File: src/rtl/mult_pkg.sv
// Shared types and helpers for the shift-and-add multiplier.
// State encoding plus the iteration-counter width rule.
package mult_pkg;

  typedef enum logic [1:0] {
    IDLE = 2'd0,
    CALC = 2'd1,
    DONE = 2'd2
  } state_t;

  function automatic int cnt_w(input int w);
    return $clog2(w + 1);
  endfunction

endpackage

File: src/rtl/shift_add_datapath.sv
// Operand registers, accumulator, adder and sign fix-up
// for the sequential shift-and-add multiplier.
module shift_add_datapath
  import mult_pkg::*;
#(
  parameter int WIDTH = 32
) (
  input  logic               Clock,
  input  logic               Reset,
  input  logic               load,
  input  logic               step,
  input  logic               finish,
  input  logic [WIDTH-1:0]   a,
  input  logic [WIDTH-1:0]   b,
  input  logic               signed_mode,
  output logic [2*WIDTH-1:0] product,
  output logic               b_rest_zero
);

  localparam int PW = 2 * WIDTH;

  logic [WIDTH-1:0] mag_a;
  logic [WIDTH-1:0] mag_b;
  logic [PW-1:0]    a_q;
  logic [PW-1:0]    acc_q;
  logic [PW-1:0]    addend;
  logic [PW-1:0]    sum;
  logic [WIDTH-1:0] b_q;
  logic             neg_q;

  // -2^(W-1) negates to itself, which reads correctly as unsigned
  assign mag_a = (signed_mode && a[WIDTH-1]) ? -a : a;
  assign mag_b = (signed_mode && b[WIDTH-1]) ? -b : b;

  assign addend      = b_q[0] ? a_q : '0;
  assign sum         = acc_q + addend;
  assign b_rest_zero = (b_q[WIDTH-1:1] == '0);

  always_ff @(posedge Clock) begin
    if (!Reset) begin
      a_q     <= '0;
      b_q     <= '0;
      acc_q   <= '0;
      neg_q   <= 1'b0;
      product <= '0;
    end else begin
      if (load) begin
        a_q   <= {{WIDTH{1'b0}}, mag_a};
        b_q   <= mag_b;
        neg_q <= signed_mode & (a[WIDTH-1] ^ b[WIDTH-1]);
        acc_q <= '0;
      end else if (step) begin
        acc_q <= sum;
        a_q   <= a_q << 1;
        b_q   <= b_q >> 1;
      end
      if (finish) begin
        product <= neg_q ? -sum : sum;
      end
    end
  end

endmodule

File: src/rtl/shift_add_multiplier.sv
// Sequential shift-and-add multiplier: FSM controller around
// shift_add_datapath, valid_data/ack handshake, optional early exit.
module shift_add_multiplier
  import mult_pkg::*;
#(
  parameter int WIDTH      = 32,
  parameter int EARLY_EXIT = 1
) (
  input  logic                      Clock,
  input  logic                      Reset,
  input  logic                      valid_data,
  input  logic [WIDTH-1:0]          a,
  input  logic [WIDTH-1:0]          b,
  input  logic                      signed_mode,
  output logic                      ready,
  output logic                      done,
  output logic [2*WIDTH-1:0]        product,
  output logic [cnt_w(WIDTH)-1:0]   iterations,
  input  logic                      ack
);

  localparam int CW = cnt_w(WIDTH);
  localparam logic [CW-1:0] LAST = CW'(WIDTH);
  localparam logic [CW-1:0] ONE  = CW'(1);

  state_t        state_q;
  state_t        state_d;
  logic [CW-1:0] cnt_q;
  logic [CW-1:0] cnt_inc;
  logic          load;
  logic          step;
  logic          finish;
  logic          b_rest_zero;
  logic          last;

  assign cnt_inc = cnt_q + ONE;
  assign last    = (cnt_inc == LAST) ||
                   ((EARLY_EXIT != 0) && b_rest_zero);

  always_comb begin
    state_d = state_q;
    load    = 1'b0;
    step    = 1'b0;
    finish  = 1'b0;
    unique case (state_q)
      IDLE: begin
        if (valid_data) begin
          load    = 1'b1;
          state_d = CALC;
        end
      end
      CALC: begin
        step = 1'b1;
        if (last) begin
          finish  = 1'b1;
          state_d = DONE;
        end
      end
      DONE: begin
        if (ack) state_d = IDLE;
      end
      default: state_d = IDLE;
    endcase
  end

  // ready/done are registered from the next state so they stay Moore
  always_ff @(posedge Clock) begin
    if (!Reset) begin
      state_q    <= IDLE;
      cnt_q      <= '0;
      iterations <= '0;
      ready      <= 1'b1;
      done       <= 1'b0;
    end else begin
      state_q <= state_d;
      ready   <= (state_d == IDLE);
      done    <= (state_d == DONE);
      if (load) cnt_q <= '0;
      else if (step) cnt_q <= cnt_inc;
      if (finish) iterations <= cnt_inc;
    end
  end

  shift_add_datapath #(
    .WIDTH(WIDTH)
  ) u_dp (
    .Clock       (Clock),
    .Reset       (Reset),
    .load        (load),
    .step        (step),
    .finish      (finish),
    .a           (a),
    .b           (b),
    .signed_mode (signed_mode),
    .product     (product),
    .b_rest_zero (b_rest_zero)
  );

endmodule
File: config.mk
export PLATFORM = ihp-sg13g2
export DESIGN_NAME = shift_add_multiplier
export DESIGN_NICKNAME = d
export VERILOG_FILES = /design/src/rtl/mult_pkg.sv /design/src/rtl/shift_add_datapath.sv /design/src/rtl/shift_add_multiplier.sv
export SDC_FILE = /design/constraint.sdc
export NUM_CORES = 1
export LEC_CHECK = 0
export ABC_AREA = 1
export ABC_CLOCK_PERIOD_IN_PS = 5000
export CAP_MARGIN = 25
export CORE_ASPECT_RATIO = 1.5
export CORE_UTILIZATION = 40
export CTS_CLUSTER_DIAMETER = 150
export DETAILED_ROUTE_END_ITERATION = 10
export DONT_BUFFER_PORTS = 1
export GPL_TIMING_DRIVEN = 0
export PLACE_DENSITY = 0.56
export SYNTH_ARGS = -nofsm -noshare
export SYNTH_HDL_FRONTEND = slang
export SYNTH_HIERARCHICAL = 1
export SYNTH_SLANG_ARGS = --single-unit
File: constraint.sdc
create_clock -name Clock -period 5 [get_ports Clock]
set_input_delay 0.25 -clock Clock [delete_from_list [all_inputs] [get_ports Clock]]
set_output_delay 0.25 -clock Clock [all_outputs]
set_load 0.01 [all_outputs]
# Word level (Yosys, flattened, before mapping)
# Index checks and enable logic that the tools add are counted.
[totals]
regBits = 241
inputBits = 69
output_inout_bits = 72
elab_cells = 48
[op_classes]
n_addsub = 5
n_eq_ne = 4
mux = 17
n_bitwise = 3
reduce_logical = 8
[ops]
columns = ["cell", "count"]
rows = [
  ["32-bit 2-to-1 mux", 6],
  ["64-bit 2-to-1 mux", 2],
  ["64-bit adder", 1],
  ["32-bit negator", 2],
  ["64-bit negator", 1],
  ["31-bit logical NOT", 1],
  ["6-bit by 1-bit adder with 6-bit output, second input constant", 1],
  ["6-bit equality test, second input constant", 1],
  ["2-bit 2-to-1 mux", 3],
  ["2-bit case mux with 3 select lines", 1],
  ["1-bit 2-to-1 mux", 5],
  ["2-bit equality test, second input constant", 2],
  ["2-bit logical NOT", 2],
  ["2-bit by 1-bit equality test with 1-bit output, second input constant", 1],
  ["1-bit logical AND", 2],
  ["2-bit nonzero test", 1],
  ["2-bit OR reduction", 1],
  ["1-bit bitwise AND", 1],
  ["1-bit logical OR", 1],
  ["1-bit NOT", 1],
  ["1-bit bitwise XOR", 1],
]

# Depth between registers and ports, before layout
[logic_depth]
word_depth = 6
ltp_mapped = 55
mapped_depth_nobuf = 54

# By module
# Netlist, hierarchy kept.
[by_module_without_submodules]
columns = ["module", "n_inst", "cells_per_inst", "area_per_inst_um2", "seq_area_each_um2"]
rows = [
  ["shift_add_datapath", 1, 2166, 27876.4, 11022.5],
  ["shift_add_multiplier", 1, 86, 1388.0, 734.8],
]

# Worst setup path after synthesis
# Ideal clock, no wire load.
[synth_path]
path_kind = "reg2reg"
start = "register u_dp.b_q[0]"
end = "register u_dp.product[60]"
setup_time_ps = 121
arrival_time_ps = 4014
required_time_ps = 4879
setup_slack_ps = 865
stages_incl_launch_ff = 43
n_path_buf = 4
synth_period_minus_slack_ps = 4135
path_cell_list = "dfrbpq_1 buf_16 inv_4 buf_8 o21ai_1 nor2b_2 xnor2_1 nand2_2 nor2_2 nand2_2 nor2_2 nor2b_2 nand2_2 nor2_2 nand2_2 nor2_2 nand2_2 nor2_2 (+7 left out) nor2_2 nand3_1 buf_4 nor2_2 nand3_1 nor3_2 nand3_1 nor3_2 nand3_1 buf_4 nor3_2 nand3_1 nor3_2 nand3_1 nand3_1 nand2_2 nor2_2 nor2_2"
[synth_between]
elab_chain_len = 4
[synth_lines]
columns = ["item", "line_no", "text"]
rows = [
  ["start, declared", "shift_add_datapath.sv:28", "logic [WIDTH-1:0] b_q;"],
  ["start signal, assigned", "shift_add_datapath.sv:49", "b_q <= mag_b;"],
  ["start signal, assigned", "shift_add_datapath.sv:55", "b_q <= b_q >> 1;"],
  ["64-bit 2-to-1 mux *", "shift_add_datapath.sv:35", "assign addend = b_q[0] ? a_q : '0;"],
  ["64-bit adder *", "shift_add_datapath.sv:36", "assign sum = acc_q + addend;"],
  ["64-bit negator", "shift_add_datapath.sv:58", "product <= neg_q ? -sum : sum;"],
  ["64-bit 2-to-1 mux *", "shift_add_datapath.sv:58", ""],
  ["end signal, assigned", "shift_add_datapath.sv:58", ""],
  ["end, declared", "shift_add_datapath.sv:16", "output logic [2*WIDTH-1:0] product,"],
]
# Every way passes the cells marked *; elsewhere a longest branch is shown, timed or not.
# A chain may end at the register's enable or synchronous reset.

# Worst setup path after layout
[layout_path]
start = "register u_dp.b_q[0]"
end = "register u_dp.product[62]"
# Same word-level chain as after synthesis.

==> metrics.cfg <==
[synth]
syn_inst = 2252
ys_types = 34
avgSynthCellArea_sq_um = 13.0
synth-seq-cells = 240
seq_area_frac_synth_pct = 40.2
syn_area_sq_mm = 0.0293
synthFlopType = dfrbpq_1
yosysWarnings = 4

[clocking]
clk_path_buf_depth = 3
cts-buffers-inserted = 39
path_clk_slew_ps = 20
clockRootBuffer = buf_16
clk_latency_ps = 270
htree_levels = 3
cts_tree = built
holdBufCountCts = 0
clock_sinks = 240

[die]
die_h_um = 366
core_area_sq_mm = 0.0725
die_x_um = 256
pin_count = 141
fp-row-count = 87
nWellTaps = 0
dieArea_sq_mm = 0.0937
initial_core_util_pct = 40.4

[global_route]
grt_pass1_vias = 15000
grt_overflow = 0
track_usage_pct = 9.82
antenna_found_initial = 0
grt_max_degree = 10
grt_pass1_wl_um = 105000

[setup_path]
critPathSlowestCell = dfrbpq_2
cp.required_ps = 5150
reg2regPathDepth = 44
critPathKind = flip-flop to flip-flop
cpPeakStageDelay_ps = 200
cp_max_fo = 8
crit_buf_inv = 7
critPathLaunchType = flip-flop
crit_top_cell = nor2_2
cp.depth = 44
critPathTopFamily = simple AND/OR/NAND/NOR gates
arrival_ps = 4860
end_kind = flip-flop

[route]
drt-metal2-wl_um = 39100
drt_iter0_drc = 824
ant_nets = 0
route.metal4.wl_um = 3680
drc = 0
wl_per_cell_um = 25.9
vias = 15700
wirelength_um = 70900
viasPerCell = 5.74
wl_metal3_um = 28200
drt_pass1_iterations = 4

[flow_run]
maxCapViolCount = 0

[cells_and_area]
fin_area_sq_mm = 0.0345
antenna_cells = 0
layout_commonest_cell = a21oi_1
area_growth_pct = 17.8
finalNonFillerCells = 2743
nets = 2812
mostFrequentLayoutCells = a21oi_1, buf_1, inv_1, o21ai_1, nand2_1
drive_gt1_share_pct = 4.23

[pwr]
cellPowerDensity_mw_per_mm2 = 151
power.leakage_nw = 2490
vdd_drop_max_v = 0.00417

[outcome]
status = completed

[timing]
setup_viol = 0
fin_tns_setup_ps = 0
maxSlewHeadroom_pct = 85.5
worst_slew_pin_slew_ps = 363
rsz0062_at_grt = true
clock_skew_ps = 5.69
period_share_pct = 94.2
drv_fanout = 0
fin_crit_ps = 4710
drv_slew = 0
fmax_mhz = 212
hold_viol = 0

[worst_hold_path]
hp-class = primary input to flip-flop
worstHoldPathCells = 2

[placed_design]
post-place-cells = 2601
port_buffers = 0
place.gp.congestion = 0.501
placed_area_sq_mm = 0.0318
dp_hpwl_um = 58000

through the flow:
stage | utilization (%) | power, W | setup WS [ps] | hold slack (ps)
after floorplan | - | 0.00318 | 865 | 271
after global routing | 47.6 | 0.00539 | -83.1 | 36.9
after detailed placement | 43.9 | 0.00337 | -480 | 292
after global placement | 42.8 | 0.00332 | -43.5 | 286
final | 47.6 | 0.00521 | 289 | 75.7
after CTS | 47.0 | 0.00520 | 18.4 | 43.1
synth_stat cells (all sizes together) (4+ instances only):
library cell    n  area (sq um)
a21o           37           470
nor2b          16           152
a21oi         365          3320
xnor2         132          1920
a221oi          4          58.1
nor4            8          87.1
nor2          212          1610
and2           16           145
buf           132          1050
o21ai         296          2690
nand2         283          2140
dfrbpq        240         11800
nand4           4          43.5
xor2           43           624
or2             8          72.6
nand3          46           417
nor3           74           715
inv           301          1650
nand2b         21           191
and3            8           102
final cells by class:
cell class	count	area [sq um]
Buffer	131	1000
Sequential cell	240	11800
Inverter	301	1650
Tie cell	240	1740
Timing Repair Buffer	213	1620
Fill cell	4520	38000
Multi-Input combinational cell	1577	14800
Clock buffer	41	1860
kinds of logic (layout without fill, tap and decap cells):
kind of cell / after synthesis / after routing / share of synthesized area (%)
AOI/OAI and AO/OA: 704 / 704 / 22.4
xor gates and xnor gates: 175 / 175 / 8.68
buffers and inverters: 433 / 686 / 9.20
DFF: 240 / 240 / 40.2
other: 2 / 240 / 0.0496
and+or+nand+nor: 698 / 698 / 19.5
state kept, by name, indices dropped and copies added, names as in the netlist:
name	cells
u_dp/a_q	64
cnt_q	6
u_dp/product	64
iterations	6
u_dp/acc_q	64
u_dp/b_q	32
u_dp/neg_q	1
state_q	2
ready	1
layer usage:
metal / vias up / track usage, % / share of wire (%)
Metal1: 8272 / - / -
Metal2: 7017 / 26.3 / 55
Metal3: 449 / 13.9 / 40
Metal4: 0 / 0.378 / 5.2
Metal5: - / 0 / 0
repair_timing:
action                     4_1_cts  5_1_grt
pin swaps                       12       32
setup buffers                   52       62
setup endpoints to repair       12       19
resized for setup                3       16
worst paths after layout:
| path | from | slack, ps | end |
|---|---|---|---|
| min | Reset | 80 | iterations[5] |
| min reg2reg | u_dp/a_q[63] | 290 | u_dp/a_q[63] |
| max reg2reg | u_dp/b_q[0] | 290 | u_dp/product[62] |
| max | u_dp/b_q[0] | 290 | u_dp/product[62] |
where the power goes:
part / internal (W) / switching, W / total, W
registers: 0.00272 / 0.0000447 / 0.00277
clock network: 0.00119 / 0.000617 / 0.00181
logic: 0.000219 / 0.000414 / 0.000633
(Power assumes the default switching activity.)
